$ cat src/rtl/fp_int_pkg.sv
// Shared constants and types for the FP-product to fixed-point accumulator path.
package fp_int_pkg;

  localparam int unsigned FP16_BIAS = 15;
  localparam int unsigned MANT_FRAC = 10;
  localparam int unsigned EXP_W     = 5;
  localparam int unsigned MANT_W    = 14;

  typedef enum logic {
    IDLE = 1'b0,
    RUN  = 1'b1
  } fsm_state_t;

endpackage

$ cat src/rtl/fp_int_acc_if.sv
// Config, product and result signals between the multiplier side and fp_int_acc.
interface fp_int_acc_if
  import fp_int_pkg::*;
#(
  parameter int unsigned ACC_WIDTH = 32,
  parameter int unsigned LEN_W     = 8
);

  logic                 set;
  logic [LEN_W-1:0]     len;
  logic                 start_acc;
  logic                 sign_in;
  logic [EXP_W-1:0]     exp_in;
  logic [MANT_W-1:0]    mant_in;
  logic                 flush;
  logic [ACC_WIDTH-1:0] acc_out;
  logic                 out_valid;
  logic                 busy;

  modport master (
    output set, len, start_acc, sign_in, exp_in, mant_in, flush,
    input  acc_out, out_valid, busy
  );

  modport slave (
    input  set, len, start_acc, sign_in, exp_in, mant_in, flush,
    output acc_out, out_valid, busy
  );

endinterface

$ cat src/rtl/fp_int_align.sv
// Combinational shift/negate of an FP16-biased product into a signed fixed-point word.
// Exponent zero flushes to zero; right shifts truncate.
module fp_int_align
  import fp_int_pkg::*;
#(
  parameter int unsigned ACC_WIDTH = 32,
  parameter int unsigned FRAC_BITS = 8
) (
  input  logic                        sign,
  input  logic [EXP_W-1:0]            exponent,
  input  logic [MANT_W-1:0]           mant,
  output logic signed [ACC_WIDTH-1:0] value_c
);

  // Exponent at which the mantissa lands unshifted in the accumulator format.
  localparam int OFFSET = int'(FP16_BIAS + MANT_FRAC) - int'(FRAC_BITS);

  logic [ACC_WIDTH-1:0] ext;
  logic [ACC_WIDTH-1:0] mag;
  int                   sh;

  // Shift mantissa by the unbiased exponent distance, then apply the sign.
  always_comb begin
    ext = ACC_WIDTH'(mant);
    sh  = int'(exponent) - OFFSET;
    mag = '0;
    if (exponent == '0) begin
      mag = '0;
    end else if (sh >= 0) begin
      mag = ext << sh;
    end else begin
      mag = ext >> (-sh);
    end
    value_c = sign ? -signed'(mag) : signed'(mag);
  end

endmodule

$ cat src/rtl/fp_int_acc.sv
// Align-and-accumulate stage behind the bit-serial FP multiplier.
// Sums LEN products per output, with flush and live reconfiguration.
// Build option: FP_INT_ACC_SAT_EN selects saturating adds instead of wrap-around.
module fp_int_acc
  import fp_int_pkg::*;
#(
  parameter int unsigned ACC_WIDTH = 32,
  parameter int unsigned FRAC_BITS = 8,
  parameter int unsigned LEN_W     = 8
) (
  input  logic         clk,
  input  logic         rst,
  fp_int_acc_if.slave  bus
);

  fsm_state_t                  state, state_nxt;
  logic [LEN_W-1:0]            len_q, len_nxt;
  logic                        s1_valid, s1v_nxt;
  logic signed [ACC_WIDTH-1:0] s1_data, s1d_nxt;
  logic signed [ACC_WIDTH-1:0] acc, acc_nxt;
  logic [LEN_W-1:0]            count, cnt_nxt;
  logic                        flush_pend, fp_nxt;
  logic [ACC_WIDTH-1:0]        acc_out_q, out_nxt;
  logic                        out_valid_q, ov_nxt;
  logic                        busy_q, busy_nxt;

  logic signed [ACC_WIDTH-1:0] aligned_c;
  logic signed [ACC_WIDTH-1:0] sum_raw_c;
  logic signed [ACC_WIDTH-1:0] sum_c;
  logic [LEN_W-1:0]            len_eff_c;
  logic [LEN_W-1:0]            count_inc_c;
  logic                        accept_c;
  logic                        flush_hit_c;

  fp_int_align #(
    .ACC_WIDTH (ACC_WIDTH),
    .FRAC_BITS (FRAC_BITS)
  ) u_align (
    .sign     (bus.sign_in),
    .exponent (bus.exp_in),
    .mant     (bus.mant_in),
    .value_c  (aligned_c)
  );

  // Stage-2 adder; saturates on signed overflow when enabled.
`ifdef FP_INT_ACC_SAT_EN
  localparam logic signed [ACC_WIDTH-1:0] ACC_MAX = {1'b0, {(ACC_WIDTH-1){1'b1}}};
  localparam logic signed [ACC_WIDTH-1:0] ACC_MIN = {1'b1, {(ACC_WIDTH-1){1'b0}}};
  logic ovf_c;

  always_comb begin
    sum_raw_c = acc + s1_data;
    ovf_c     = (acc[ACC_WIDTH-1] == s1_data[ACC_WIDTH-1]) &&
                (sum_raw_c[ACC_WIDTH-1] != acc[ACC_WIDTH-1]);
    if (ovf_c) begin
      sum_c = acc[ACC_WIDTH-1] ? ACC_MIN : ACC_MAX;
    end else begin
      sum_c = sum_raw_c;
    end
  end
`else
  always_comb begin
    sum_raw_c = acc + s1_data;
    sum_c     = sum_raw_c;
  end
`endif

  // Qualifiers shared by the next-state logic.
  always_comb begin
    len_eff_c   = (len_q == '0) ? LEN_W'(1) : len_q;
    count_inc_c = LEN_W'(count + LEN_W'(1));
    accept_c    = (state == RUN) && bus.start_acc && !bus.set;
    flush_hit_c = (state == RUN) && bus.flush && !bus.set &&
                  ((count != '0) || s1_valid || accept_c);
  end

  // Run control, stage-1 capture, stage-2 accumulate and flush sequencing.
  always_comb begin
    state_nxt = state;
    len_nxt   = len_q;
    s1v_nxt   = 1'b0;
    s1d_nxt   = s1_data;
    acc_nxt   = acc;
    cnt_nxt   = count;
    fp_nxt    = flush_pend;
    out_nxt   = acc_out_q;
    ov_nxt    = 1'b0;

    case (state)
      IDLE: begin
        if (bus.set) begin
          state_nxt = RUN;
          len_nxt   = bus.len;
        end
      end
      RUN: begin
        if (bus.set) begin
          // Reconfigure: drop partial sum and in-flight product silently.
          len_nxt = bus.len;
          acc_nxt = '0;
          cnt_nxt = '0;
          fp_nxt  = 1'b0;
        end else begin
          s1v_nxt = accept_c;
          if (accept_c) begin
            s1d_nxt = aligned_c;
          end
          if (s1_valid) begin
            if (count_inc_c == len_eff_c) begin
              out_nxt = sum_c;
              ov_nxt  = 1'b1;
              acc_nxt = '0;
              cnt_nxt = '0;
              fp_nxt  = bus.flush && accept_c;
            end else begin
              acc_nxt = sum_c;
              cnt_nxt = count_inc_c;
              fp_nxt  = flush_pend || flush_hit_c;
            end
          end else if (flush_pend) begin
            // Pipeline drained: emit the partial sum.
            out_nxt = acc;
            ov_nxt  = 1'b1;
            acc_nxt = '0;
            cnt_nxt = '0;
            fp_nxt  = bus.flush && accept_c;
          end else begin
            fp_nxt = flush_hit_c;
          end
        end
      end
      default: state_nxt = IDLE;
    endcase

    busy_nxt = s1v_nxt || (cnt_nxt != '0);
  end

  // State and output registers.
  always_ff @(posedge clk or negedge rst) begin
    if (!rst) begin
      state       <= IDLE;
      len_q       <= '0;
      s1_valid    <= 1'b0;
      s1_data     <= '0;
      acc         <= '0;
      count       <= '0;
      flush_pend  <= 1'b0;
      acc_out_q   <= '0;
      out_valid_q <= 1'b0;
      busy_q      <= 1'b0;
    end else begin
      state       <= state_nxt;
      len_q       <= len_nxt;
      s1_valid    <= s1v_nxt;
      s1_data     <= s1d_nxt;
      acc         <= acc_nxt;
      count       <= cnt_nxt;
      flush_pend  <= fp_nxt;
      acc_out_q   <= out_nxt;
      out_valid_q <= ov_nxt;
      busy_q      <= busy_nxt;
    end
  end

  assign bus.acc_out   = acc_out_q;
  assign bus.out_valid = out_valid_q;
  assign bus.busy      = busy_q;

endmodule

$ cat src/flat_wrapper.sv
// flat-port wrapper written by rule: the top's interface ports become plain ports
module fp_int_acc_flat import fp_int_pkg::*;
#(
  parameter int unsigned ACC_WIDTH = 32,
  parameter int unsigned FRAC_BITS = 8,
  parameter int unsigned LEN_W     = 8
)
  (clk, rst, bus_set, bus_len, bus_start_acc, bus_sign_in, bus_exp_in, bus_mant_in, bus_flush, bus_acc_out, bus_out_valid, bus_busy);
  fp_int_acc_if #(.ACC_WIDTH(ACC_WIDTH), .LEN_W(LEN_W)) bus_i ();
  input  logic clk;
  input  logic rst;
  input wire logic [$bits(bus_i.set)-1:0] bus_set;
  input wire logic [$bits(bus_i.len)-1:0] bus_len;
  input wire logic [$bits(bus_i.start_acc)-1:0] bus_start_acc;
  input wire logic [$bits(bus_i.sign_in)-1:0] bus_sign_in;
  input wire logic [$bits(bus_i.exp_in)-1:0] bus_exp_in;
  input wire logic [$bits(bus_i.mant_in)-1:0] bus_mant_in;
  input wire logic [$bits(bus_i.flush)-1:0] bus_flush;
  output wire logic [$bits(bus_i.acc_out)-1:0] bus_acc_out;
  output wire logic [$bits(bus_i.out_valid)-1:0] bus_out_valid;
  output wire logic [$bits(bus_i.busy)-1:0] bus_busy;
  assign bus_i.set = bus_set;
  assign bus_i.len = bus_len;
  assign bus_i.start_acc = bus_start_acc;
  assign bus_i.sign_in = bus_sign_in;
  assign bus_i.exp_in = bus_exp_in;
  assign bus_i.mant_in = bus_mant_in;
  assign bus_i.flush = bus_flush;
  assign bus_acc_out = bus_i.acc_out;
  assign bus_out_valid = bus_i.out_valid;
  assign bus_busy = bus_i.busy;
  fp_int_acc #(.ACC_WIDTH(ACC_WIDTH), .FRAC_BITS(FRAC_BITS), .LEN_W(LEN_W)) u_core (.clk(clk), .rst(rst), .bus(bus_i));
endmodule
$ cat config.mk
export PLATFORM = asap7
export DESIGN_NAME = fp_int_acc_flat
export DESIGN_NICKNAME = d
export VERILOG_FILES = /design/src/rtl/fp_int_pkg.sv /design/src/rtl/fp_int_acc_if.sv /design/src/rtl/fp_int_align.sv /design/src/rtl/fp_int_acc.sv /design/src/flat_wrapper.sv
export SDC_FILE = /design/constraint.sdc
export NUM_CORES = 1
export LEC_CHECK = 0
export BUFFER_PORTS_ARGS = -buffer_cell BUFx2_ASAP7_75t_R
export CORE_ASPECT_RATIO = 1.5
export CORE_MARGIN = 1.2
export CORE_UTILIZATION = 63
export CORNER = BC
export DETAILED_ROUTE_END_ITERATION = 10
export GPL_TIMING_DRIVEN = 1
export PLACE_DENSITY = 0.84
export SYNTH_ARGS = -nofsm -noshare
export SYNTH_HDL_FRONTEND = slang
export SYNTH_HIERARCHICAL = 1
export SYNTH_MINIMUM_KEEP_SIZE = 0
export SYNTH_SLANG_ARGS = --single-unit
$ cat constraint.sdc
# times in ps, capacitances in fF
create_clock -name clk -period 420 [get_ports clk]
set_input_delay 63 -clock clk [delete_from_list [all_inputs] [get_ports clk]]
set_output_delay 63 -clock clk [all_outputs]
set_load 5 [all_outputs]
==> results.yml, run 1 <==
status:
  status: "completed"
critical_path:
  crit_path_start_kind: "flip-flop"
  arrival_ps: 427
  cp_data_required_time_ps: 476
  crit_type: "reg -> reg"
  crit_fanout: 38
  end_kind: "flip-flop"
clock_tree:
  postCtsSetupRepairBufs: 0
  insertion_delay_ps: 63
  htreeDepth: 4
  cts_hold_buf: 0
  tritoncts: "done"
  clk_path_buf_depth: 2
  numClockSinks: 117
  cts-root-buf: "BUFx4"
  cts_made_buffers: 17
  cts_resized: 0
  clkTransAtPathRegs_ps: 12
grt:
  grt_pass1_vias: 11500
  grt_max_degree: 57
  grt_pass1_wl_mm: 5.56
  grt_use_total_pct: 12.0
  overflow: 0
placement:
  gp_congestion: 0.580
  port_buffers: 66
  dp_hpwl_mm: 2.70
  placed_area_sq_um: 174
routing:
  wl_per_cell_um: 2.21
  drtPass1Iterations: 6
  route.detailed.drc: 0
  vias: 12400
  ant_nets: 0
  vias_per_cell: 7.96
  drtIter0Drc: 394
  drt-total-wl_mm: 3.45
flow_run:
  drv_cap: 0
synth:
  syn_area_sq_um: 165
  yosys.cell_types.count: 51
  seq_area_frac_synth_pct: 26.8
  ys_top_cells_by_area: "DFFASRHQNx1, XNOR2x2, AO21x1"
  async_reset_ff_share_pct: 100
  syn_avg_cell_area_sq_um: 0.130
  synth_seq_cells: 117
  yosys.area.top_type: "DFFASRHQNx1"
  synth_ff_type: "DFFASRHQNx1"
  synth_most_common_cell: "DFFASRHQNx1"
  ys_warn_count: 34
  synthesis.instances: 1273
  ys_top_cells_by_count: "DFFASRHQNx1, AO21x1, INVx1"
  synth_top_area_share_pct: 26.8
timing:
  relSlewSlack_pct: 46.4
  post-route-period-util_pct: 88.2
  final.setup.tns_ps: 0
  fin_crit_ps: 371
  rsz0062_at_grt: "false"
  hold_viol: 0
  worstMarginPinSlew_ps: 171
  report.final.setup_viol: 0
  drv_slew: 0
  fin_skew_ps: 4.80
  fmax_ghz: 2.70
final_layout:
  area_growth_syn_to_layout_pct: 8.81
  final_area_sq_um: 180
  nets: 1440
  drive_gt1_share_pct: 36.6
  diodes: 0
floorplan:
  start_util_pct: 64.5
  io_pins: 67
  die_height_um: 22.2
  fp.dieW_um: 15.6
  std_cell_rows: 72
  dieArea_sq_um: 347
  core_area_sq_um: 256
min_path:
  min_path_type: "in -> reg"
power:
  ir_worst_vdd_mv: 2.88
  power_density_mw_per_mm2: 10200
  p_leak_nw: 105
power by group:
part | leakage (nW) | total (W) | switching [W] | internal, W
clock network | 4.84 | 0.000500 | 0.000188 | 0.000312
registers | 12.9 | 0.000539 | 0.0000997 | 0.000439
logic | 87.2 | 0.000798 | 0.000419 | 0.000379
critical path, stage by stage, from the launching register on:
cell	delay [ps]
DFFASRHQNx1	62
OR4x1	45
OR4x1	36
XNOR2x1	18
OR4x2	40
OA31x2	27
OR2x2	23
BUFx6f	19
OR4x1	35
OA21x2	13
OA211x2	25
layer usage:
| metal | vias up | GRT usage, % | wire, um |
|---|---|---|---|
| M1 | 4689 | - | - |
| M2 | 6750 | 24.2 | 1080 |
| M3 | 901 | 27.7 | 1930 |
| M4 | 100 | 1.96 | 298 |
| M5 | 0 | 4.07 | 145 |
| M6 | 0 | 0 | 0 |
| M7 | - | 0 | 0 |
cell usage in the layout (no fill, tap or decap), drive strengths merged, types with 6 or more instances in the layout:
master and instances:
DFFASRHQN 117, TIEHI 117, BUF 115, AO21 108
INV 100, NAND2 70, OA21 70, AND2 70
XNOR2 68, NOR2 63, OR3 62, OR2 57
OA211 45, XOR2 36, AND3 35, AOI21 31
OAI22 29, OR4 29, AO32 28, OAI21 28
MAJ 22, AND4 15, AOI22 15, AO221 14
OA31 11, OR5 10, OA22 8, AOI211 8
AO211 7, AO22 6, AOI221 6
worst paths after layout:
check,cells after the start,start,endpoint,slack (ps)
max in group asynchronous,2,rst,u_core/len_q[4]$_DFFE_PN0P_,301
worst max-delay path,10,u_core/count[0]$_DFF_PN0_,u_core/bus.acc_out[24]$_DFFE_PN0P_,49
worst max register to register,10,u_core/count[0]$_DFF_PN0_,u_core/bus.acc_out[24]$_DFFE_PN0P_,49
worst min register to register,1,u_core/bus.acc_out[19]$_DFFE_PN0P_,u_core/bus.acc_out[19]$_DFFE_PN0P_,39
worst min-delay path,2,bus_len[1],u_core/len_q[1]$_DFFE_PN0P_,11
min in group asynchronous,1,rst,u_core/bus.acc_out[7]$_DFFE_PN0P_,30
cell families (layout without fill, tap and decap cells):
family | count (synthesis) | in the layout | synth area share, %
xor+xnor | 104 | 104 | 10.2
simple gates | 422 | 422 | 23.4
fa+ha+maj | 23 | 23 | 1.87
other cells | 1 | 117 | 0.0265
compound gates | 421 | 421 | 30.6
buf+inv | 185 | 215 | 7.04
flops | 117 | 117 | 26.8
area by class of cell:
type                            count  area, sq um
Tie cell                          117         5.12
Inverter                           91         3.99
Clock buffer                       23         4.53
Multi-Input combinational cell    970          109
Timing Repair Buffer               92         7.61
Fill cell                        1347         76.4
Sequential cell                   117         44.4
Clock inverter                      9        0.773
Tap cell                          144         4.20
stage by stage:
| stage | setup WS [ps] | instances | hold WS [ps] | power, W | utilization, % |
|---|---|---|---|---|---|
| final | 49.5 | 1563 | 10.9 | 0.00184 | 70.2 |
| after floorplan | 42.6 | 1389 | 37.2 | 0.00122 | - |
| after CTS | 61.8 | 1563 | 9.30 | 0.00184 | 70.2 |
| after global placement | 21.7 | 1531 | 38.3 | 0.00133 | 68.1 |
| after detailed placement | 15.6 | 1531 | 38.4 | 0.00134 | 68.1 |
| after global routing | 47.3 | 1563 | 7.39 | 0.00189 | 70.2 |
registers in the layout (all words and copies together), names as in the netlist:
| name | cells |
|---|---|
| u_core/s1_valid | 1 |
| u_core/s1_data | 32 |
| u_core/count | 8 |
| u_core/bus.out_valid | 1 |
| u_core/acc | 32 |
| u_core/bus.acc_out | 32 |
| u_core/bus.busy | 1 |
| u_core/len_q | 8 |
| u_core/state | 1 |
| u_core/flush_pend | 1 |
No activity file was read; power rests on OpenSTA's default activity.
==> inputs of run 2 (changes only) <==
CORE_UTILIZATION = 65   (was 63)
PLACE_DENSITY = 0.86   (was 0.84)
clock period = 433 ps   (was 420 ps; I/O delays follow)
==> run 2 against run 1 <==
Clock power increased by 3%. Utilization increased by 2.1 points. Setup slack better by 9.2 ps. Global-route usage is 0.48 points higher. Clock skew down 0.16 ps. Critical path depth down 1. Combinational power is 3.0% lower. Total power fell by 1.3%. Flip-flop and latch count unchanged. Via count up 1.2%. Critical path type unchanged. Largest cell class unchanged. Largest power group unchanged. Highest routed layer unchanged.
==> results.yml, run 2 (same netlist as run 1, synthesis figures left out) <==
status:
  status: "completed"
final_layout:
  area_growth_syn_to_layout_pct: 8.72
  layout_common_cells: "DFFASRHQNx1, TIEHIx1, AO21x1, INVx1"
  fillers: 1262
  drive_gt1_share_pct: 36.4
  fin_cells: 1557
  nets: 1437
  diodes: 0
critical_path:
  path_common_cell: "OR4x1"
  crit_type: "reg -> reg"
  r2r_end: "u_core/bus.acc_out[7]$_DFFE_PN0P_"
  path_cells: "OR4x1 > XNOR2x2 > XOR2x2 > OR4x1 > OA31x2 > OR2x2 > INVx2 > OA211x2 > AOI21x1"
  cp_slowest_cell: "DFFASRHQNx1"
  crit_fanout: 34
  path_buf_inv: 1
  crit_path_start_kind: "flip-flop"
  r2r_setup_slack_ps: 59
  reg2reg_from: "u_core/count[1]$_DFF_PN0_"
  cp_data_required_time_ps: 479
  rr_worst_depth: 9
  end_kind: "flip-flop"
  crit_family: "compound AO/OA/AOI/OAI gates"
  cpPeakStageDelay_ps: 62
  arrival_ps: 420
timing:
  fmax_ghz: 2.67
  post-route-period-util_pct: 86.4
  relSlewSlack_pct: 45.3
  report.final.setup_viol: 0
  fin_crit_ps: 374
  hold_viol: 0
  drv_slew: 0
  fin_skew_ps: 4.64
  rsz0062_at_grt: "false"
  final.setup.tns_ps: 0
  worstMarginPinSlew_ps: 175
clock_tree:
  htreeDepth: 4
  tritoncts: "done"
  cts_made_buffers: 17
  cts_hold_buf: 0
  cts-root-buf: "BUFx4"
  clk_path_buf_depth: 2
  postCtsSetupRepairBufs: 0
  numClockSinks: 117
  clkTransAtPathRegs_ps: 11
  cts_resized: 0
  insertion_delay_ps: 63
power:
  power_density_mw_per_mm2: 10100
  ir_worst_vdd_mv: 3.23
  p_leak_nw: 105
routing:
  ant_nets: 0
  drtIter0Drc: 327
  route.detailed.drc: 0
  vias: 12600
  vias_per_cell: 8.08
  drt-total-wl_mm: 3.53
  wl_per_cell_um: 2.27
  drtPass1Iterations: 4
grt:
  grt_pass1_vias: 11500
  grt_pass1_wl_mm: 5.62
  overflow: 0
  grt_max_degree: 58
  grt_use_total_pct: 12.5
floorplan:
  core_area_sq_um: 248
  die_height_um: 21.9
  start_util_pct: 66.5
  std_cell_rows: 71
  io_pins: 67
  dieArea_sq_um: 338
  fp.dieW_um: 15.4
placement:
  dp_cells: 1526
  gp_congestion: 0.629
  port_buffers: 66
  dp_hpwl_mm: 2.77
min_path:
  holdPathEnd: "u_core/len_q[1]$_DFFE_PN0P_"
  min_path_type: "in -> reg"
  whs_path_depth: 2
  worstHoldStart: "bus_len[1]"
flow_run:
  drv_cap: 0
-- run 2: worst max-delay path by stage --
stage | start | slack, ps | to | cells past startpoint
CTS | u_core/count[1]$_DFF_PN0_ | 64 | u_core/bus.acc_out[1]$_DFFE_PN0P_ | 9
finish | u_core/count[1]$_DFF_PN0_ | 59 | u_core/bus.acc_out[7]$_DFFE_PN0P_ | 9
floorplan | bus_exp_in[0] | 54 | u_core/s1_data[29]$_DFFE_PN0P_ | 15
detailed placement | bus_exp_in[1] | 20 | u_core/s1_data[29]$_DFFE_PN0P_ | 14
global placement | bus_exp_in[1] | 25 | u_core/s1_data[29]$_DFFE_PN0P_ | 14
global route | u_core/count[1]$_DFF_PN0_ | 50 | u_core/bus.acc_out[7]$_DFFE_PN0P_ | 9
-- run 2: layer usage --
layer  wire (um)  up-vias  global-route usage (%)
M1             -     4684                       -
M2          1110     6972                    24.1
M3          2020      827                    29.9
M4           269      102                    2.08
M5           128        0                    4.01
M6             0        0                       0
M7             0        -                       0
-- run 2: layout make-up --
type | count | area (sq um) | share of cell area, %
Inverter | 91 | 3.99 | 2.22
Clock inverter | 4 | 0.335 | 0.187
Tap cell | 142 | 4.14 | 2.31
Multi-Input combinational cell | 970 | 109 | 60.8
Sequential cell | 117 | 44.4 | 24.7
Tie cell | 117 | 5.12 | 2.85
Timing Repair Buffer | 89 | 7.23 | 4.03
Clock buffer | 27 | 5.26 | 2.93
-- run 2: metrics by stage --
stage | hold WS (ps) | power [W] | cell area (sq um) | util [%] | setup slack (ps)
finish | 13.2 | 0.00181 | 180 | 72.3 | 58.7
global route | 10.3 | 0.00186 | 180 | 72.3 | 49.9
CTS | 8.19 | 0.00181 | 180 | 72.3 | 64.1
detailed placement | 38.5 | 0.00130 | 174 | 70.0 | 19.9
global placement | 38.3 | 0.00129 | 174 | 70.0 | 25.3
floorplan | 37.2 | 0.00118 | 170 | - | 53.7
-- run 2: worst register-to-register path, stage by stage, from the launching register on --
cell         delay, ps
DFFASRHQNx1         62
OR4x1               47
XNOR2x2             29
XOR2x2              25
OR4x1               24
OA31x2              35
OR2x2               26
INVx2               31
OA211x2             68
AOI21x1             10
-- run 2: where the power goes --
group	leakage [nW]	internal, W	switching (W)	total [W]
combinational	86.9	0.000365	0.000408	0.000774
clock	5.21	0.000342	0.000172	0.000514
sequential	12.9	0.000426	0.0000984	0.000524
total	105	0.00113	0.000679	0.00181
==> inputs of run 3 (changes only) <==
--- a/config.mk
+++ b/config.mk
@@ -6,4 +6,5 @@
 export NUM_CORES = 1
 export LEC_CHECK = 0
+export ABC_AREA = 1
 export BUFFER_PORTS_ARGS = -buffer_cell BUFx2_ASAP7_75t_R
 export CORE_ASPECT_RATIO = 1.5
@@ -14,4 +15,5 @@
 export GPL_TIMING_DRIVEN = 1
 export PLACE_DENSITY = 0.86
+export SKIP_CTS_REPAIR_TIMING = 1
 export SYNTH_ARGS = -nofsm -noshare
 export SYNTH_HDL_FRONTEND = slang
==> constraint.sdc (replaced) <==
# times in ps, capacitances in fF
create_clock -name clk -period 433 [get_ports clk]
set_input_delay 86.6 -clock clk [delete_from_list [all_inputs] [get_ports clk]]
set_output_delay 86.6 -clock clk [all_outputs]
set_load 5 [all_outputs]
==> run 3 against run 2 <==
Sequential share of layout area fell by 0.78 points. Synthesized cell count up 11%. Non-clock buffer count up 1. Cell count is 11% higher. Global-route usage is 0.36 points lower. Sequential power shrank 12%. Utilization grew 0.41 points. Clock power shrank 3.9%. Synthesized area up 2.3%. Clock skew down 0.80 ps. Largest power group unchanged.
==> results.yml, run 3 <==
status:
  status: "completed"
synth:
  async_reset_ff_share_pct: 100
  synth_seq_cells: 117
  seq_area_frac_synth_pct: 26.2
  synth-simple-area-share_pct: 28.4
  synth-xor-area-share_pct: 6.59
  syn_avg_cell_area_sq_um: 0.120
  yosys.cell_types.count: 42
  synth_ff_type: "DFFASRHQNx1"
  ys_top_cells_by_count: "NOR2x1, INVx1, NAND2x1"
  synth_adder_area_share_pct: 0.354
  synth_compound_area_share_pct: 30.1
  synth_top_area_share_pct: 26.2
  synth_most_common_cell: "NOR2x1"
  yosys.area.top_type: "DFFASRHQNx1"
  synth_comb_area_leader: "compound AO/OA/AOI/OAI gates"
  ys_top_cells_by_area: "DFFASRHQNx1, NOR2x1, AOI21x1"
  syn_area_sq_um: 169
  synthesis.instances: 1413
  ys_warn_count: 34
grt:
  grt_max_degree: 56
  overflow: 0
  grt_use_total_pct: 12.2
  grt_pass1_wl_mm: 5.46
  grt_pass1_vias: 11600
final_layout:
  diodes: 0
  fin_cells: 1735
  drive_gt1_share_pct: 22.4
  fillers: 1338
  nets: 1613
  area_growth_syn_to_layout_pct: 9.68
  layout_common_cells: "NOR2x1, INVx1, NAND2x1, AOI21x1"
  layout_commonest_cell: "NOR2x1"
timing:
  final.setup.tns_ps: 0
  worstMarginPinSlew_ps: 185
  fmax_ghz: 2.67
  report.final.setup_viol: 0
  rsz0062_at_grt: "false"
  relSlewSlack_pct: 42.2
  fin_skew_ps: 3.84
  post-route-period-util_pct: 86.6
  fin_crit_ps: 375
  drv_slew: 0
  postLayoutSetupSlackWorst_ps: 57.9
  hold_viol: 0
power:
  power_density_mw_per_mm2: 9340
  pwr-share-comb_pct: 45.0
  swShare_pct: 40.5
  intPower_w: 0.00103
  p_sw_w: 0.000701
  p_leak_nw: 102
  sequentialPowerShare_pct: 26.5
  power.share.clock_pct: 28.5
  ir_worst_vdd_mv: 2.86
critical_path:
  crit_path_start_kind: "flip-flop"
  arrival_ps: 422
  cp_data_required_time_ps: 480
  crit_type: "reg -> reg"
  end_kind: "flip-flop"
  crit_fanout: 28
floorplan:
  die_height_um: 22.2
  start_util_pct: 66.3
  std_cell_rows: 72
  io_pins: 67
  core_area_sq_um: 255
  dieArea_sq_um: 345
  fp.dieW_um: 15.6
routing:
  vias: 12000
  wl_per_cell_um: 1.92
  route.detailed.drc: 0
  vias_per_cell: 6.93
  ant_nets: 0
  drt-total-wl_mm: 3.33
  drtPass1Iterations: 4
  drtIter0Drc: 158
placement:
  port_buffers: 66
  dp_slack_ps: 10.6
  dp_hpwl_mm: 2.78
  dp_cells: 1704
  gp_congestion: 0.626
clock_tree:
  cts-root-buf: "BUFx4"
  clkTransAtPathRegs_ps: 11
  numClockSinks: 117
  tritoncts: "done"
  insertion_delay_ps: 63
  htreeDepth: 4
  cts_made_buffers: 17
  clk_path_buf_depth: 2
min_path:
  min_path_type: "in -> reg"
flow_run:
  drv_cap: 0
run 3: changes by cell type after synthesis, sizes merged, moves of 27 or more:
cell,change
AO32,-28
NAND2,+88
OR3,-61
OAI21,+84
BUF,-35
OR2,-39
NOR2,+155
OA211,-45
INV,+97
OR4,-27
AOI21,+93
XNOR2,-45
run 3: layer usage:
layer,wire length [um],GRT usage [%],vias to the layer above,share of wire [%]
M2,993,21.8,6601,30
M7,0,0,-,0
M3,2000,30.4,548,60
M4,218,1.91,85,6.6
M5,116,4.12,0,3.5
M6,0,0,0,0
M1,-,-,4789,-
run 3: cells by family after synthesis:
| family | count (synthesis) |
|---|---|
| fa+ha+maj | 4 |
| other cells | 1 |
| simple gates | 515 |
| xor+xnor | 69 |
| buf+inv | 247 |
| flops | 117 |
| compound gates | 460 |
run 3: worst paths after layout:
path / startpoint / to / slack, ps / depth (start not counted)
max in group asynchronous: rst / u_core/s1_data[14]$_DFFE_PN0P_ / 281 / 2
min in group asynchronous: rst / u_core/bus.acc_out[14]$_DFFE_PN0P_ / 58 / 1
worst max-delay path: u_core/count[0]$_DFF_PN0_ / u_core/bus.acc_out[27]$_DFFE_PN0P_ / 58 / 13
worst min-delay path: bus_len[0] / u_core/len_q[0]$_DFFE_PN0P_ / 36 / 2
worst max register to register: u_core/count[0]$_DFF_PN0_ / u_core/bus.acc_out[27]$_DFFE_PN0P_ / 58 / 13
worst min register to register: u_core/bus.acc_out[9]$_DFFE_PN0P_ / u_core/bus.acc_out[9]$_DFFE_PN0P_ / 39 / 1
run 3: area by class of cell:
cell class,count,area (sq um),area share (%)
Clock inverter,5,0.408,0.220
Timing Repair Buffer,90,7.32,3.95
Tie cell,117,5.12,2.76
Clock buffer,26,4.97,2.68
Sequential cell,117,44.4,23.9
Tap cell,144,4.20,2.26
Multi-Input combinational cell,1048,111,59.7
Inverter,188,8.41,4.54
run 3: power by group through the flow:
stage               Clock [W]  Combinational [W]  Sequential [W]
global placement            0           0.000768        0.000463
CTS                  0.000496           0.000778        0.000459
finish               0.000494           0.000779        0.000459
global route         0.000511           0.000812        0.000463
detailed placement          0           0.000776        0.000465
floorplan                   0           0.000682        0.000454
run 3: through the flow:
stage	total power, W	utilization [%]	hold slack, ps	cell area, sq um
2_1_floorplan	0.00114	-	36.8	174
3_3_place_gp	0.00123	70.6	38.1	180
3_5_place_dp	0.00124	70.6	38.8	180
4_1_cts	0.00173	72.7	33.8	185
5_1_grt	0.00179	72.7	32.3	185
6_report	0.00173	72.7	35.8	185
run 3: critical path, stage by stage (launching register included):
cell and delay, ps:
DFFASRHQNx1 67, NOR2x2 32, NAND2x2 27, OAI21x1 14, NAND2x2 15, XOR2x1 17
NOR2x1 11, NAND2x1 15, OAI21x1 35, INVx3 14, NOR2x2 32, BUFx6f 34
OA21x2 18, AOI21x1 8
